This run uses the IHP SG13G2 PDK with a modified .lib file. The gates' delay, capacitance and power values were changed, so the results differ from those of the original IHP SG13G2. The other PDK files (.lef, .gds, wire RC) are unchanged.

File: src/rtl/io_irq_ctl32.sv
// io_irq_ctl32: IRQ controller with per-line enable, edge/level mode, W1C pending and
// a vector register that acknowledges the reported edge line on read.
module io_irq_ctl32 #(
   parameter logic [15:0] CAddrBase = 16'h0000,
   parameter int          CIrqCnt   = 16
) (
   input  logic               AClkH,
   input  logic               AResetHN,
   input  logic               AClkHEn,
   input  logic [15:0]        AIoAddr,
   output logic [63:0]        AIoMiso,
   input  logic [63:0]        AIoMosi,
   input  logic [3:0]         AIoWrSize,
   input  logic [3:0]         AIoRdSize,
   output logic               AIoAddrAck,
   output logic               AIoAddrErr,
   input  logic [CIrqCnt-1:0] AIrqI,
   output logic [CIrqCnt-1:0] AIrqO,
   output logic               AIrq,
   output logic [4:0]         AIrqIdx
);
   logic [CIrqCnt-1:0] FEn, FMode, FPend, FSmp;
   logic [CIrqCnt-1:0] wrData, w1cMask, ackClr, nextPend;
   logic [31:0]        rdData;
   logic [3:0]         accSize;
   logic [1:0]         regSel;
   logic               inRange, aligned, isWr, isRd, wrVec, rdAck, wrAck, ackRd;
   logic               unusedMosi;

   assign inRange    = AIoAddr[15:4] == CAddrBase[15:4];
   assign regSel     = AIoAddr[3:2];
   assign aligned    = AIoAddr[1:0] == 2'b00;
   assign accSize    = AIoRdSize | AIoWrSize;
   assign isWr       = |AIoWrSize;
   assign isRd       = |AIoRdSize;
   assign wrVec      = isWr && regSel == 2'd3;
   assign AIoAddrErr = inRange && |accSize && (accSize != 4'b0100 || !aligned || wrVec);
   assign AIoAddrAck = inRange && accSize == 4'b0100 && aligned && !wrVec;
   assign rdAck      = AIoAddrAck && isRd;
   assign wrAck      = AIoAddrAck && isWr;
   assign wrData     = AIoMosi[CIrqCnt-1:0];
   assign unusedMosi = ^AIoMosi;

   assign rdData  = regSel == 2'd0 ? 32'(FEn)
                  : regSel == 2'd1 ? 32'(FMode)
                  : regSel == 2'd2 ? 32'(FPend)
                  : {AIrq, 26'b0, AIrqIdx};
   assign AIoMiso = rdAck ? {32'b0, rdData} : 64'b0;

   assign AIrqO = FPend & FEn;
   assign AIrq  = |AIrqO;

   // Descending scan so the lowest set index wins.
   always_comb begin
      AIrqIdx = 5'd0;
      for (int i = CIrqCnt - 1; i >= 0; i--)
         if (AIrqO[i]) AIrqIdx = 5'(i);
   end

   assign ackRd   = rdAck && regSel == 2'd3 && AIrq;
   assign w1cMask = (wrAck && regSel == 2'd2) ? wrData : '0;

   always_comb begin
      ackClr = '0;
      for (int i = 0; i < CIrqCnt; i++)
         ackClr[i] = ackRd && AIrqIdx == 5'(i);
   end

   // Edge lines: a new rising edge beats any clear in the same cycle; level lines track the input.
   assign nextPend = (FMode & ((AIrqI & ~FSmp) | (FPend & ~(w1cMask | ackClr)))) | (~FMode & AIrqI);

   always_ff @(posedge AClkH or negedge AResetHN) begin
      if (!AResetHN) begin
         FEn   <= '0;
         FMode <= '0;
         FPend <= '0;
         FSmp  <= '0;
      end else if (AClkHEn) begin
         FSmp  <= AIrqI;
         FPend <= nextPend;
         if (wrAck && regSel == 2'd0) FEn <= wrData;
         if (wrAck && regSel == 2'd1) FMode <= wrData;
      end
   end
endmodule

File: config.mk
export PLATFORM = ihp-sg13g2
export DESIGN_NAME = io_irq_ctl32
export DESIGN_NICKNAME = d
export VERILOG_FILES = /design/src/rtl/io_irq_ctl32.sv
export SDC_FILE = /design/constraint.sdc
export NUM_CORES = 1
export LEC_CHECK = 0
export BUFFER_PORTS_ARGS = -buffer_cell sg13g2_buf_4
export CORE_ASPECT_RATIO = 0.5
export CORE_UTILIZATION = 50
export DETAILED_ROUTE_END_ITERATION = 10
export LIB_FILES = /design/modified/sg13g2_stdcell_typ_1p20V_25C.lib
export PLACE_DENSITY = 0.82
export SLEW_MARGIN = 20
export SYNTH_ARGS = -nofsm -noshare
export SYNTH_HDL_FRONTEND = slang
export SYNTH_SLANG_ARGS = --single-unit
File: constraint.sdc
create_clock -name AClkH -period 1.7 [get_ports AClkH]
set_input_delay 0.34 -clock AClkH [delete_from_list [all_inputs] [get_ports AClkH]]
set_output_delay 0.34 -clock AClkH [all_outputs]
set_load 0.05 [all_outputs]
File: ihp-sg13g2_excerpts/config.mk
# From ihp-sg13g2/config.mk (excerpt)
# A value set with ?= is a default, which the design's own settings replace.
export DONT_USE_CELLS += \
sg13g2_lgcp_1 \
sg13g2_sighold \
sg13g2_slgcp_1 \
sg13g2_dfrbp_2
export IO_PLACER_V ?= Metal2
export IO_PLACER_H ?= Metal3
export MIN_ROUTING_LAYER    ?= Metal2
export MAX_ROUTING_LAYER    ?= Metal5
File: ihp-sg13g2_excerpts/tech.lef
# From ihp-sg13g2/lef/sg13g2_tech.lef (excerpt)
LAYER Metal1
  TYPE ROUTING ;
  DIRECTION HORIZONTAL ;
  PITCH 0.42 ;
  WIDTH 0.16 ;
END Metal1
LAYER Metal2
  TYPE ROUTING ;
  DIRECTION VERTICAL ;
  PITCH 0.48 ;
  WIDTH 0.20 ;
END Metal2
LAYER Metal3
  TYPE ROUTING ;
  DIRECTION HORIZONTAL ;
  PITCH 0.42 ;
  WIDTH 0.20 ;
END Metal3
LAYER Metal4
  TYPE ROUTING ;
  DIRECTION VERTICAL ;
  PITCH 0.48 ;
  WIDTH 0.20 ;
END Metal4
LAYER Metal5
  TYPE ROUTING ;
  DIRECTION HORIZONTAL ;
  PITCH 0.42 ;
  WIDTH 0.20 ;
END Metal5
# From ihp-sg13g2/lef/sg13g2_stdcell.lef (excerpt)
SITE CoreSite
  CLASS CORE ;
  SIZE 0.48 BY 3.78 ;
END CoreSite
File: ihp-sg13g2_excerpts/setRC.tcl
# From ihp-sg13g2/setRC.tcl (excerpt)
# kohm/um and pF/um, for estimates until the routed wires are extracted.
set_layer_rc -layer Metal2 -resistance 2.53519E-03 -capacitance 1.69121E-04
set_layer_rc -layer Metal3 -resistance 1.54329E-03 -capacitance 1.82832E-04
set_layer_rc -layer Metal4 -resistance 6.31424E-04 -capacitance 1.66454E-04
set_layer_rc -layer Metal5 -resistance 6.84051E-04 -capacitance 8.57431E-05
set_wire_rc -signal -resistance 2.07259E-03 -capacitance 1.73072E-04
set_wire_rc -clock -resistance 2.48603E-03 -capacitance 1.44812E-04
File: ihp-sg13g2_excerpts/modified/cells.lib
/* modified .lib: these are not the original PDK's values */
/* Excerpt of the modified library that the flow read. Cells: for some kinds of gate, the type with
   the most total area after synthesis of the first run. It also covers part of the worst setup path
   after synthesis of the first run. Delay tables are given for some arcs of that path, cut to the
   rows and columns near its slews and loads. The other tables are samples, cut to their first index
   points. Everything else is left out. */
/* /design/modified/sg13g2_stdcell_typ_1p20V_25C.lib (modified) */
library (sg13g2_stdcell_typ_1p20V_25C) {
  delay_model : table_lookup;
  capacitive_load_unit (1,pf);
  leakage_power_unit : "1pW";
  time_unit : "1ns";
  voltage_unit : "1V";
  nom_voltage : 1.2;
  power_lut_template (POWER_7x7ds1) {
    variable_1 : input_transition_time;
    variable_2 : total_output_net_capacitance;
  }
  lu_table_template (TIMING_DELAY_7x7ds1) {
    variable_1 : input_net_transition;
    variable_2 : total_output_net_capacitance;
  }
  power_lut_template (passive_POWER_7x1ds1) {
    variable_1 : input_transition_time;
  }
  cell (sg13g2_a21oi_1) {
    area : 9.072;
    cell_leakage_power : 67.5414;
    pin (Y) {
      direction : "output";
      function : "!((A1*A2)+B1)";
      timing () {
        related_pin : "A1";
        timing_sense : negative_unate;
        timing_type : combinational;
        cell_rise (TIMING_DELAY_7x7ds1) {
          index_1 ("0.0186, 0.0966, 0.174");
          index_2 ("0.001, 0.0234");
          values ( \
            "0.0262697, 0.100074", \
            "0.0406828, 0.118251", \
            "0.0485725, 0.133533" \
          );
        }
      }
    }
    pin (A1) {
      direction : "input";
      capacitance : 0.00280295;
    }
    pin (A2) {
      direction : "input";
      capacitance : 0.00283603;
    }
    pin (B1) {
      direction : "input";
      capacitance : 0.00267681;
    }
  }
  cell (sg13g2_and2_1) {
    area : 9.072;
    cell_leakage_power : 59.1723;
    pin (X) {
      direction : "output";
      function : "(A*B)";
      timing () {
        related_pin : "A";
        timing_sense : positive_unate;
        timing_type : combinational;
        cell_rise (TIMING_DELAY_7x7ds1) {
          index_1 ("0.0186, 0.0966, 0.174");
          index_2 ("0.001, 0.0234, 0.039");
          values ( \
            "0.0397785, 0.0810492, 0.107271", \
            "0.0590923, 0.100947, 0.127123", \
            "0.0717666, 0.114117, 0.140429" \
          );
        }
      }
    }
    pin (A) {
      direction : "input";
      capacitance : 0.0020849;
    }
    pin (B) {
      direction : "input";
      capacitance : 0.00207962;
    }
  }
  cell (sg13g2_buf_1) {
    area : 7.2576;
    cell_leakage_power : 57.3648;
    pin (X) {
      direction : "output";
      function : "A";
      timing () {
        related_pin : "A";
        timing_sense : positive_unate;
        timing_type : combinational;
        cell_fall (TIMING_DELAY_7x7ds1) {
          index_1 ("0.174, 0.3294, 0.6408");
          index_2 ("0.001, 0.0234, 0.039");
          values ( \
            "0.0906621, 0.140579, 0.170729", \
            "0.114144, 0.167347, 0.197415", \
            "0.145056, 0.204054, 0.234152" \
          );
        }
      }
      internal_power () {
        related_pin : "A";
        rise_power (POWER_7x7ds1) {
          index_1 ("0.0186, 0.0966, 0.174");
          index_2 ("0.001, 0.0234");
          values ( \
            "0.00600014, 0.00643064", \
            "0.0057152, 0.00606807", \
            "0.00575509, 0.00601395" \
          );
        }
      }
    }
    pin (A) {
      direction : "input";
      capacitance : 0.00183335;
    }
  }
  cell (sg13g2_buf_2) {
    area : 9.072;
    pin (X) {
      direction : "output";
      function : "A";
      timing () {
        related_pin : "A";
        timing_sense : positive_unate;
        timing_type : combinational;
        cell_fall (TIMING_DELAY_7x7ds1) {
          index_1 ("0.0186, 0.0966, 0.174");
          index_2 ("0.001, 0.0468, 0.078");
          values ( \
            "0.052501, 0.105408, 0.135627", \
            "0.0837027, 0.137728, 0.16802", \
            "0.104217, 0.15988, 0.190303" \
          );
        }
      }
    }
    pin (A) {
      direction : "input";
      capacitance : 0.0021216;
    }
  }
  cell (sg13g2_dfrbpq_1) {
    area : 48.9888;
    cell_leakage_power : 393.097;
    pin (Q) {
      direction : "output";
      function : "IQ";
      timing () {
        related_pin : "CLK";
        timing_sense : non_unate;
        timing_type : rising_edge;
        cell_rise (TIMING_DELAY_7x7ds1) {
          index_1 ("0.0186, 0.0966");
          index_2 ("0.001, 0.0234");
          values ( \
            "0.132865, 0.188323", \
            "0.164801, 0.220747" \
          );
        }
      }
    }
    pin (CLK) {
      direction : "input";
      capacitance : 0.00232653;
      internal_power () {
        rise_power (passive_POWER_7x1ds1) {
          index_1 ("0.0186, 0.0966");
          values ( \
            "0.0106049, 0.0102341" \
          );
        }
      }
    }
    pin (D) {
      direction : "input";
      capacitance : 0.00119248;
    }
    pin (RESET_B) {
      direction : "input";
      capacitance : 0.00427279;
    }
    ff (IQ,IQN) {
      clear : "RESET_B'";
      clocked_on : "CLK";
      next_state : "D";
    }
  }
  cell (sg13g2_inv_1) {
    area : 5.4432;
    cell_leakage_power : 47.8824;
    pin (Y) {
      direction : "output";
      function : "!(A)";
      timing () {
        related_pin : "A";
        timing_sense : negative_unate;
        timing_type : combinational;
        cell_rise (TIMING_DELAY_7x7ds1) {
          index_1 ("0.0186, 0.0966");
          index_2 ("0.001, 0.0234, 0.039");
          values ( \
            "0.0166574, 0.0687665, 0.103791", \
            "0.0322651, 0.103177, 0.139597" \
          );
        }
      }
    }
    pin (A) {
      direction : "input";
      capacitance : 0.00312552;
    }
  }
  cell (sg13g2_mux2_1) {
    area : 18.144;
    cell_leakage_power : 209.388;
    pin (X) {
      direction : "output";
      function : "(!S*A0)+(S*A1)";
      timing () {
        related_pin : "A0";
        timing_sense : positive_unate;
        timing_type : combinational;
        cell_rise (TIMING_DELAY_7x7ds1) {
          index_1 ("0.0186, 0.0966, 0.174");
          index_2 ("0.001, 0.0234");
          values ( \
            "0.0489904, 0.092782", \
            "0.0710123, 0.11501", \
            "0.0859981, 0.13055" \
          );
        }
      }
      internal_power () {
        related_pin : "S";
        rise_power (POWER_7x7ds1) {
          index_1 ("0.0186, 0.0966, 0.174");
          index_2 ("0.001, 0.0234");
          values ( \
            "0.00889523, 0.00926822", \
            "0.00880572, 0.0091598", \
            "0.00877515, 0.00905984" \
          );
        }
      }
    }
    pin (A0) {
      direction : "input";
      capacitance : 0.00241908;
    }
    pin (A1) {
      direction : "input";
      capacitance : 0.00250961;
    }
    pin (S) {
      direction : "input";
      capacitance : 0.00439377;
    }
  }
  cell (sg13g2_nand2_1) {
    area : 7.2576;
    cell_leakage_power : 32.4982;
    pin (Y) {
      direction : "output";
      function : "!(A*B)";
      timing () {
        related_pin : "B";
        timing_sense : negative_unate;
        timing_type : combinational;
        cell_fall (TIMING_DELAY_7x7ds1) {
          index_1 ("0.174, 0.3294, 0.6408");
          index_2 ("0.001, 0.0234");
          values ( \
            "0.0680535, 0.18065", \
            "0.0849465, 0.227779", \
            "0.107387, 0.301111" \
          );
        }
      }
    }
    pin (A) {
      direction : "input";
      capacitance : 0.00294365;
    }
    pin (B) {
      direction : "input";
      capacitance : 0.00303768;
    }
  }
  cell (sg13g2_nor2_1) {
    area : 7.2576;
    cell_leakage_power : 60.5342;
    pin (Y) {
      direction : "output";
      function : "!(A+B)";
      timing () {
        related_pin : "A";
        timing_sense : negative_unate;
        timing_type : combinational;
        cell_rise (TIMING_DELAY_7x7ds1) {
          index_1 ("0.0186, 0.0966");
          index_2 ("0.039, 0.0648");
          values ( \
            "0.220665, 0.345138", \
            "0.247062, 0.372039" \
          );
        }
      }
    }
    pin (A) {
      direction : "input";
      capacitance : 0.00322312;
    }
    pin (B) {
      direction : "input";
      capacitance : 0.0030942;
    }
  }
  cell (sg13g2_nor3_1) {
    area : 9.072;
    pin (Y) {
      direction : "output";
      function : "!(A+B+C)";
      timing () {
        related_pin : "B";
        timing_sense : negative_unate;
        timing_type : combinational;
        cell_rise (TIMING_DELAY_7x7ds1) {
          index_1 ("0.0186, 0.0966");
          index_2 ("0.0234, 0.039, 0.0648, 0.108");
          values ( \
            "0.226939, 0.34182, 0.531001, 0.84793", \
            "0.251071, 0.366262, 0.556046, 0.873541" \
          );
        }
      }
    }
    pin (A) {
      direction : "input";
      capacitance : 0.00319164;
    }
    pin (B) {
      direction : "input";
      capacitance : 0.0032036;
    }
    pin (C) {
      direction : "input";
      capacitance : 0.00307269;
    }
  }
  cell (sg13g2_o21ai_1) {
    area : 9.072;
    cell_leakage_power : 77.2504;
    pin (Y) {
      direction : "output";
      function : "!((A1+A2)*B1)";
      timing () {
        related_pin : "A1";
        timing_sense : negative_unate;
        timing_type : combinational;
        cell_rise (TIMING_DELAY_7x7ds1) {
          index_1 ("0.0186, 0.0966");
          index_2 ("0.001, 0.0234");
          values ( \
            "0.0387681, 0.129704", \
            "0.055302, 0.148499" \
          );
        }
      }
    }
    pin (A1) {
      direction : "input";
      capacitance : 0.00350641;
    }
    pin (A2) {
      direction : "input";
      capacitance : 0.00347422;
    }
    pin (B1) {
      direction : "input";
      capacitance : 0.00333802;
    }
  }
  cell (sg13g2_or3_1) {
    area : 12.7008;
    pin (X) {
      direction : "output";
      function : "(A+B+C)";
      timing () {
        related_pin : "A";
        timing_sense : positive_unate;
        timing_type : combinational;
        cell_fall (TIMING_DELAY_7x7ds1) {
          index_1 ("0.0186, 0.0966");
          index_2 ("0.001, 0.0234");
          values ( \
            "0.120998, 0.189197", \
            "0.145575, 0.213916" \
          );
        }
      }
    }
    pin (A) {
      direction : "input";
      capacitance : 0.00217915;
    }
    pin (B) {
      direction : "input";
      capacitance : 0.00212321;
    }
    pin (C) {
      direction : "input";
      capacitance : 0.00201859;
    }
  }
  cell (sg13g2_or4_1) {
    area : 14.5152;
    cell_leakage_power : 50.8847;
    pin (X) {
      direction : "output";
      function : "(A+B+C+D)";
      timing () {
        related_pin : "D";
        timing_sense : positive_unate;
        timing_type : combinational;
        cell_fall (TIMING_DELAY_7x7ds1) {
          index_1 ("0.0186, 0.0966");
          index_2 ("0.001, 0.0234");
          values ( \
            "0.128052, 0.206969", \
            "0.151584, 0.230823" \
          );
        }
      }
    }
    pin (A) {
      direction : "input";
      capacitance : 0.00217379;
    }
    pin (B) {
      direction : "input";
      capacitance : 0.00209761;
    }
    pin (C) {
      direction : "input";
      capacitance : 0.00207009;
    }
    pin (D) {
      direction : "input";
      capacitance : 0.00200112;
    }
  }
  cell (sg13g2_tielo) {
    area : 7.2576;
    cell_leakage_power : 41.6506;
    pin (L_LO) {
      direction : "output";
      function : "0";
    }
  }
}
(results with the modified .lib)
# [Cells and area after synthesis of the first run, for the excerpt's cell types]
[synth_cell_usage] lib_cell="dfrbpq_1" count=64 area_um2=3135.3
[synth_cell_usage] lib_cell="mux2_1" count=58 area_um2=1052.4
[synth_cell_usage] lib_cell="buf_1" count=72 area_um2=522.5
[synth_cell_usage] lib_cell="nand2_1" count=48 area_um2=348.4
[synth_cell_usage] lib_cell="a21oi_1" count=32 area_um2=290.3
[synth_cell_usage] lib_cell="and2_1" count=27 area_um2=244.9
[synth_cell_usage] lib_cell="nor2_1" count=24 area_um2=174.2
[synth_cell_usage] lib_cell="o21ai_1" count=19 area_um2=172.4
[synth_cell_usage] lib_cell="inv_1" count=16 area_um2=87.1
[synth_cell_usage] lib_cell="buf_2" count=7 area_um2=63.5
[synth_cell_usage] lib_cell="or4_1" count=2 area_um2=29.0
[synth_cell_usage] lib_cell="or3_1" count=2 area_um2=25.4
[synth_cell_usage] lib_cell="nor3_1" count=2 area_um2=18.1
[synth_cell_usage] lib_cell="tielo" count=1 area_um2=7.3
[synth_cell_usage] lib_cell="other types (16)" count=106 area_um2=1294.6
[synth_cell_usage] lib_cell="total" count=480 area_um2=7465.4

# [Slew, load and delay along the worst setup path after synthesis of the first run]
# Ideal clock, no wire load.
[synth_path_start] path_type="input-to-output" input_arrival_ns=0.3400
[synth_path_arcs] lib_cell="or3_1" arc="A -> X" edges="fall -> fall" input_slew_ns=0.0000 load_pF=0.0051 arc_delay_ns=0.1276
[synth_path_arcs] lib_cell="or4_1" arc="D -> X" edges="fall -> fall" input_slew_ns=0.0368 load_pF=0.0021 arc_delay_ns=0.1374
[synth_path_arcs] lib_cell="buf_2" arc="A -> X" edges="fall -> fall" input_slew_ns=0.0356 load_pF=0.0118 arc_delay_ns=0.0719
[synth_path_arcs] lib_cell="nor3_1" arc="B -> Y" edges="fall -> rise" input_slew_ns=0.0274 load_pF=0.0552 arc_delay_ns=0.4638
[synth_path_arcs] lib_cell="nand2_1" arc="B -> Y" edges="rise -> fall" input_slew_ns=0.5942 load_pF=0.0182 arc_delay_ns=0.2472
[synth_path_arcs] lib_cell="buf_1" arc="A -> X" edges="fall -> fall" input_slew_ns=0.1756 load_pF=0.0312 arc_delay_ns=0.1559
[synth_path_arcs] lib_cell="nor2_1" arc="A -> Y" edges="fall -> rise" input_slew_ns=0.0899 load_pF=0.0500 arc_delay_ns=0.2981
[synth_path_end] arrival_time_ns=1.8418 t_required_ns=1.3600 setup_slack_ns=-0.4818

(results with the modified .lib)
==> qor.csv, run 1 <==
metric,value,unit
cell internal pwr,3.62,mW
failing checks,fanout limit,
vias,3758,
"antenna viol nets, final",0,
Rows,22,
final core utilization,68.2,%
Die Y,121,um
fin crit period,1.61,ns
fill count,665,
final WL,18400,um
Worst Tran Pin Value,0.293,ns
endpoints failing setup,0,
area post-placement,8990,sq um
Die W,208,um
Reg area,3140,sq um
Synth Register Bits,64,
minimum hold slack,0.238,ns
clk slew on worst S/H paths,0.02,ns
Initial Util,52.1,%
crit-path cells,buf_4 > or3_1 > or4_1 > nor3_2 > nand2_2 > buf_2 > a221oi_1 > buf_4,
Synth Warn #,1,
Final Hold Viols,0,
Worst EP arrival,1.27,ns
CTS Buf Count,17,
Reg power frac,47.4,%
RSZ-0062 raised after global routing,no,
GR Util All Layers,9.82,%
design area,9770,sq um
Critical Path End Type,output port,
largest net degree at the start of global routing,17,
multi-input combinational cell area,3680,sq um
CTS tree,built,
Worst IR Drop VDD,7510,uV
switching part of the total,16.7,%
number of distinct library cells after synthesis,30,
vias in the first global route,4081,
clock buffer depth,2,
post-synthesis average cell area,15.6,sq um
Slew Limit Fails,0,
NumNets Final,716,
synthesized netlist cell count,480,
period utilisation layout,94.8,%
I/O pins,195,
Worst Hold Class,reg -> reg,
Clock Sinks,64,
# Max-Cap Violations,0,
cell mode on critical path,buf_4,
Max-Slew Margin vs Limit,88.3,%
fmax,621,MHz
Metal2 wire length,8850,um
diodes inserted,0,
Comb pwr share,8.3,%
CP Data Required Time,1.36,ns
# Taps,0,
layout cell share with drive strength beyond 1,22.7,%
Wirelength per Cell,30.3,um
CP Class,in -> out,
TritonRoute pass-1 iters,4,
vias per cell,6.19,
Clock Latency Late Sink,0.22,ns
drc violations,0,
outcome,"complete, but fails checks",
# port buffers,98,
Synth-to-Final Area Change,30.9,%
Cell Pwr Density,445,nW/um^2
Psw,0.724,mW
Post-Syn Area,7470,sq um
Iter 0 DRT Violations,237,
Metal4 routed WL,562,um
Die ar.,25200,sq um
"Top FF cell, synth",dfrbpq_1,
Clock Skew,0.00741,ns
FF-to-FF setup slack,0.60,ns
H-tree levels,4,
Core Box Area,14300,sq um
clk root buf,buf_8,
power share of the clock group,44.3,%
Detail Placement HPWL,15000,um
total gr overflow,0,
static leakage,250,nW
CP max stage delay,0.19,ns
pins over their fanout limit,1,
RD Place Congestion,0.596,
first-pass GRT wire length,28000,um
highest net fanout along the worst path,6,
Crit-path slowest cell,or4_1,
post-synthesis sequential area ratio,42.0,%
CP Launch Type,input port,
WL Metal3,8960,um
initial antenna violation count,0,
==> final cells by class <==
class                   count  share of cell area (%)
tie cells                  48                    3.57
repair buffers            142                    18.0
inverters                  17                   0.966
clock buffers              17                    7.67
flip-flops and latches     64                    32.1
multi-input cells         319                    37.7
==> registers in the layout, indices dropped and copies added, names as in the netlist <==
name / count
FEn: 16
FMode: 16
FPend: 16
FSmp: 16
==> synthesized netlist by cell type (7+ instances only) <==
cell / count / area [sq um]
a21oi_1: 32 / 290
nor2_1: 24 / 174
o21ai_1: 19 / 172
dfrbpq_1: 64 / 3140
buf_2: 7 / 63.5
and3_1: 8 / 102
buf_1: 72 / 523
a21o_1: 16 / 203
nand2b_1: 7 / 63.5
inv_1: 16 / 87.1
nand2_1: 48 / 348
nand3_1: 15 / 136
a22oi_1: 22 / 239
nand4_1: 13 / 142
mux2_1: 58 / 1050
and2_1: 27 / 245
a221oi_1: 11 / 160
==> layer usage <==
layer	track usage, %	vias up	share of wire, %
Metal5	0	-	0.071
Metal4	0.275	2	3.1
Metal3	17.3	114	49
Metal2	22.2	1733	48
Metal1	-	1909	-
==> worst paths after layout <==
kind,start,to,cells after the start
setup / recovery,AIoWrSize[0],AIoMiso[1],8
setup reg to reg,FPend[7],FPend[12],6
hold / removal,FSmp[12],FSmp[12],1
min in group asynchronous,AResetHN,FSmp[12],1
max in group asynchronous,AResetHN,FPend[10],3
hold reg to reg,FSmp[12],FSmp[12],1
==> worst max-delay path: cells and delay by family <==
family	cells	cell delay (ns)
AND/OR/NAND/NOR	4	0.56
AO/OA/AOI/OAI	1	0.07
buffers and inverters	3	0.30
==> power by group through the flow <==
stage	sequential (mW)	clock, mW	combinational [mW]
2_1_floorplan	2.05	0	0.241
3_3_place_gp	2.07	0	0.344
3_5_place_dp	2.07	0	0.351
4_1_cts	2.06	1.95	0.353
5_1_grt	2.06	2.01	0.387
6_report	2.06	1.92	0.360
==> cells in the final DEF (no fill, tap or decap), types with 19 or more instances in the layout <==
master,synthesis,final
nand2_1,48,47
tielo,1,48
dfrbpq_1,64,64
buf_4,0,99
mux2_1,58,58
a21oi_1,32,32
o21ai_1,19,19
buf_1,72,37
a22oi_1,22,22
and2_1,27,27
==> stage by stage <==
stage                     TNS, ns  power, mW  cells  setup slack (ns)
final                           0       4.34    607            0.0891
after CTS                       0       4.36    604            0.0439
after global placement          0       2.41    587            0.0678
after floorplan            -0.311       2.29    527           -0.0796
after global routing            0       4.46    607            0.0115
after detailed placement        0       2.42    587            0.0479
==> kinds of logic after synthesis <==
| logic type | Yosys count | share of synthesized area, % |
|---|---|---|
| AO/OA/AOI/OAI | 100 | 14.3 |
| multiplexers | 60 | 15.1 |
| flip-flops | 64 | 42.0 |
| buffers and inverters | 96 | 9.11 |
| other | 1 | 0.0972 |
| AND/OR/NAND/NOR | 159 | 19.4 |
==> what timing repair did <==
item                                    CTS  global route
setup buffers                             0             3
hold buffers                              0             0
gates resized for setup                   0             2
endpoints found under the setup margin    0            13
hold endpoints to repair                  0             0
(Power assumes the default switching activity.)
==> inputs of run 2 (changes only) <==
--- a/config.mk
+++ b/config.mk
@@ -9,6 +9,7 @@
 export CORE_ASPECT_RATIO = 0.5
 export CORE_UTILIZATION = 50
 export DETAILED_ROUTE_END_ITERATION = 10
+export GPL_TIMING_DRIVEN = 0
 export LIB_FILES = /design/modified/sg13g2_stdcell_typ_1p20V_25C.lib
 export PLACE_DENSITY = 0.82
 export SLEW_MARGIN = 20
(results with the modified .lib)
==> run 2 against run 1 <==
The run still ends with fanout limit unresolved. Non-clock buffer count grew 66. Sequential share of layout area shrank 1.7 points. First-iteration DRC count grew 39%. Hold slack lost 0.0032 ns. Critical path type unchanged.
==> qor.csv, run 2 (synthesis results as in run 1) <==
metric,value,unit
Initial Util,52.1,%
dpl ws,-0.270,ns
CTS tree,built,
Clock Sinks,64,
Setup WS post-layout,0.0345,ns
CP Capture Point,AIoMiso[31],
Reg power frac,46.5,%
layout cell share with drive strength beyond 1,21.5,%
CP max stage delay,0.19,ns
final WL,21100,um
vias,4100,
CP Launch Type,input port,
reg2reg end,FPend[12],
failing checks,fanout limit,
I/O pins,195,
Comb pwr share,9.3,%
vias per cell,6.09,
initial antenna violation count,0,
GR Util All Layers,11.2,%
multi-input combinational cell area,3680,sq um
drc violations,0,
static leakage,228,nW
Rows,22,
Psw,0.770,mW
Wirelength per Cell,31.3,um
Die W,208,um
Core Box Area,14300,sq um
Max-Slew Margin vs Limit,89.9,%
"antenna viol nets, final",0,
RSZ-0062 raised after global routing,yes,
pins over their fanout limit,1,
Detail Placement HPWL,16600,um
final core utilization,71.9,%
clock buffer depth,2,
Levels on crit path,9,
Clock Skew,0.00438,ns
Slew Limit Fails,0,
CTS Buf Count,17,
fill count,632,
TNS Setup,0,ns
first-pass GRT wire length,31100,um
H-tree levels,4,
Worst Tran Pin Value,0.254,ns
"commonest non-fill, non-tap cell in the layout",buf_1,
endpoints failing setup,0,
Top Usage Layer GRT,Metal2,
total gr overflow,0,
Crit-path slowest cell,nor4_2,
fmax,600,MHz
Cell Pwr Density,428,nW/um^2
GR Util Metal3,19.8,%
Reg area,3140,sq um
Clock Latency Late Sink,0.22,ns
Synth-to-Final Area Change,38.0,%
Die ar.,25200,sq um
Metal2 Usage GRT,25.5,%
vias in the first global route,4222,
clk slew on worst S/H paths,0.02,ns
diodes inserted,0,
CP Data Required Time,1.36,ns
switching part of the total,17.5,%
cell internal pwr,3.64,mW
Reg-to-Reg Start,FEn[1],
outcome,"complete, but fails checks",
# Taps,0,
Worst Hold Class,reg -> reg,
FF-to-FF setup slack,0.44,ns
highest net fanout along the worst path,8,
"commonest non-fill, non-tap cells in the layout","96 x buf_1, 93 x buf_4, 64 x dfrbpq_1",
Iter 0 DRT Violations,330,
Critical Path End Type,output port,
"delay-heaviest family, CP",simple AND/OR/NAND/NOR gates,
RD Place Congestion,0.592,
Worst IR Drop VDD,6970,uV
TritonRoute pass-1 iters,5,
CP Class,in -> out,
fin crit period,1.67,ns
Die Y,121,um
# port buffers,95,
Worst EP arrival,1.33,ns
Metal4 Use GR,0.183,%
Final Hold Viols,0,
largest net degree at the start of global routing,17,
Worst Setup SP,AIoWrSize[0],
buffers and inverters on the worst path,4,
CTS Hold Bufs,0,
crit-path cells,buf_4 > or3_1 > or4_1 > buf_2 > nor4_2 > buf_8 > and2_1 > and2_1 > buf_4,
period utilisation layout,98.0,%
power share of the clock group,44.2,%
clk root buf,buf_8,
# Max-Cap Violations,0,
NumNets Final,782,
reg2reg path depth,8,
-- run 2: cell types whose count changed in the layout (fill, tap and decap cells not counted) --
cell,previous run,this run
buf_8,1,6
buf_4,99,93
buf_2,6,14
buf_1,37,96
-- run 2: per-stage QoR --
stage	total power, mW	std cells	hold WS [ns]	instance area (sq um)
global route	4.51	673	0.239	10300
floorplan	2.29	527	0.216	7860
detailed placement	2.45	651	0.227	9450
global placement	2.43	622	0.224	9240
finish	4.41	673	0.235	10300
CTS	4.40	671	0.234	10200
-- run 2: power groups by stage --
stage          Combinational (mW)  Sequential, mW  Clock [mW]
3_5_place_dp                0.393            2.06           0
4_1_cts                     0.397            2.05        1.95
3_3_place_gp                0.370            2.06           0
5_1_grt                     0.442            2.06        2.01
2_1_floorplan               0.241            2.05           0
6_report                    0.412            2.05        1.95
-- run 2: layout make-up --
class                      count  area share (%)
sequential                    64            30.4
clock buffer                  17            7.27
multi-input combinational    319            35.8
timing repair buffer         129            16.4
tie                           48            3.38
inverter                      17           0.916
buffer                        79            5.85
-- run 2: repair_timing --
action,CTS,global route
pin swaps,3,3
gates resized for setup,5,10
setup endpoints to repair,20,27
setup buffers,3,2
-- run 2: how the worst min path moves through the flow --
stage / startpoint / end / slack (ns) / depth (start not counted)
finish: FSmp[3] / FSmp[3] / 0.23 / 2
detailed placement: FSmp[3] / FSmp[3] / 0.23 / 2
global placement: FSmp[11] / FSmp[11] / 0.22 / 2
CTS: FSmp[3] / FSmp[3] / 0.23 / 2
floorplan: FSmp[11] / FSmp[11] / 0.22 / 2
global route: FSmp[3] / FSmp[3] / 0.24 / 2
-- run 2: tightest hold or removal path: stages (launching register included) --
cell      delay [ns]
dfrbpq_1        0.14
inv_1           0.03
o21ai_1         0.03
-- run 2: layer usage --
layer | vias up | routed length, um | part of all wire (%)
Metal5 | - | 17 | 0.081
Metal4 | 5 | 1030 | 4.9
Metal2 | 1881 | 9510 | 45
Metal1 | 2042 | - | -
Metal3 | 172 | 10500 | 50
==> inputs of run 3 (changes only) <==
--- a/config.mk
+++ b/config.mk
@@ -12,6 +12,7 @@
 export GPL_TIMING_DRIVEN = 0
 export LIB_FILES = /design/modified/sg13g2_stdcell_typ_1p20V_25C.lib
 export PLACE_DENSITY = 0.82
+export SETUP_SLACK_MARGIN = 0.4
 export SLEW_MARGIN = 20
 export SYNTH_ARGS = -nofsm -noshare
 export SYNTH_HDL_FRONTEND = slang
(results with the modified .lib)
==> run 3 against run 2 <==
The flow finishes with violations (fanout limit, setup timing). Largest cell class unchanged. Cell count is 11% higher. Critical endpoint is now FPend[8]. Utilization rose by 8.8 points. Final area up 12%.
==> qor.csv, run 3 (synthesis results as in run 1) <==
metric,value,unit
Iter 0 DRT Violations,674,
final core utilization,80.7,%
dpl ws,-0.202,ns
Critical Path End Type,register,
clk slew on worst S/H paths,0.02,ns
fin crit period,1.78,ns
Rows,22,
clk root buf,buf_8,
# port buffers,95,
GR Util All Layers,12.7,%
vias,5001,
CTS tree,built,
clock buffer depth,2,
Clock Latency Late Sink,0.23,ns
highest net fanout along the worst path,4,
Worst Tran Pin Value,0.267,ns
Worst Hold Endpoint,FSmp[11],
endpoints failing setup,4,
design area,11600,sq um
largest net degree at the start of global routing,17,
# Max-Cap Violations,0,
Worst IR Drop VDD,8660,uV
reg2reg end,FPend[11],
"commonest non-fill, non-tap cells in the layout","134 x buf_1, 75 x buf_4, 60 x dfrbpq_1",
I/O pins,195,
Setup WS post-layout,-0.0757,ns
fmax,563,MHz
period utilisation layout,104,%
H-tree levels,4,
initial antenna violation count,0,
Slew Limit Fails,0,
Reg-to-Reg Start,FPend[14],
TNS Setup,-0.250,ns
Die W,208,um
TritonRoute pass-1 iters,4,
vias in the first global route,4538,
area post-placement,9500,sq um
Hold Path Cell Cnt,2,
hold path startpoint,FSmp[11],
Detail Placement HPWL,16700,um
"commonest non-fill, non-tap cell in the layout",buf_1,
Synth-to-Final Area Change,54.9,%
reg2reg path depth,9,
drc violations,0,
outcome,"complete, but fails checks",
pins over their fanout limit,1,
Initial Util,52.1,%
CP Class,in -> reg,
final WL,27400,um
static leakage,198,nW
NumNets Final,853,
failing checks,"fanout limit, setup timing",
RSZ-0062 raised after global routing,yes,
Final Hold Viols,0,
CP Data Required Time,1.83,ns
FF-to-FF setup slack,0.47,ns
first-pass GRT wire length,35000,um
Core Box Area,14300,sq um
Die ar.,25200,sq um
diodes inserted,0,
layout cell share with drive strength beyond 1,28.0,%
Clock Skew,0.00463,ns
"antenna viol nets, final",0,
RD Place Congestion,0.601,
Cell Pwr Density,388,nW/um^2
Worst Hold Class,reg -> reg,
total gr overflow,0,
CP Launch Type,input port,
Worst EP arrival,1.90,ns
Max-Slew Margin vs Limit,89.4,%
Wirelength per Cell,36.8,um
Clock Sinks,64,
CTS Buf Count,17,
Die Y,121,um
vias per cell,6.72,
# Taps,0,
## run 3: metrics by stage
| stage | power [mW] | hold WS, ns | std cells |
|---|---|---|---|
| final | 4.49 | 0.234 | 744 |
| after CTS | 4.40 | 0.233 | 711 |
| after detailed placement | 2.45 | 0.229 | 651 |
| after global routing | 4.59 | 0.233 | 744 |
| after global placement | 2.43 | 0.224 | 622 |
| after floorplan | 2.29 | 0.216 | 527 |
## run 3: critical path, cell delays in order
cell     delay [ns]
buf_16         0.05
or3_1          0.14
or4_1          0.18
buf_8          0.07
nor4_2         0.15
buf_1          0.10
buf_1          0.07
buf_1          0.06
buf_2          0.06
buf_1          0.06
buf_1          0.07
buf_1          0.06
buf_2          0.08
nand4_1        0.12
buf_2          0.13
a21o_1         0.07
a21o_1         0.06
## run 3: worst max-delay path by stage
stage	start	end	slack, ns	cells past startpoint
3_3_place_gp	AIoAddr[7]	AIoMiso[31]	-0.01	7
2_1_floorplan	AIoWrSize[0]	AIoMiso[0]	-0.08	7
3_5_place_dp	AIoAddr[7]	FEn[12]	-0.20	11
6_report	AIoWrSize[0]	FPend[8]	-0.08	17
4_1_cts	AIoWrSize[3]	AIoMiso[1]	0.11	10
5_1_grt	AIoWrSize[0]	FPend[8]	-0.11	17
## run 3: repair_timing
| item | 4_1_cts | 5_1_grt |
|---|---|---|
| pin swaps | 19 | 30 |
| gates resized for setup | 69 | 54 |
| hold endpoints to repair | 0 | 0 |
| endpoints found under the setup margin | 60 | 57 |
| hold buffers | 0 | 0 |
| setup buffers | 43 | 33 |
## run 3: cell type report
type	instances	area, sq um
multi-input cells	319	3790
tie cells	48	348
repair buffers	200	2610
clock buffers	17	749
inverters	17	94.3
flip-flops and latches	64	3140
plain buffers	79	833
fillers	479	2760
## run 3: where the power goes
group / total (mW) / switching, mW / internal [mW]
Combinational: 0.461 / 0.276 / 0.186
Sequential: 2.06 / 0.0369 / 2.02
Clock: 1.97 / 0.509 / 1.46
## run 3: layer usage
layer   vias up  share of wire (%)  GRT usage [%]  routed length [um]
Metal1     2194                  -              -                   -
Metal2     2288                 43           29.8               11700
Metal3      477                 44           21.3               12000
Metal4       42                 13          0.604                3510
Metal5        -               0.75         0.0842                 204
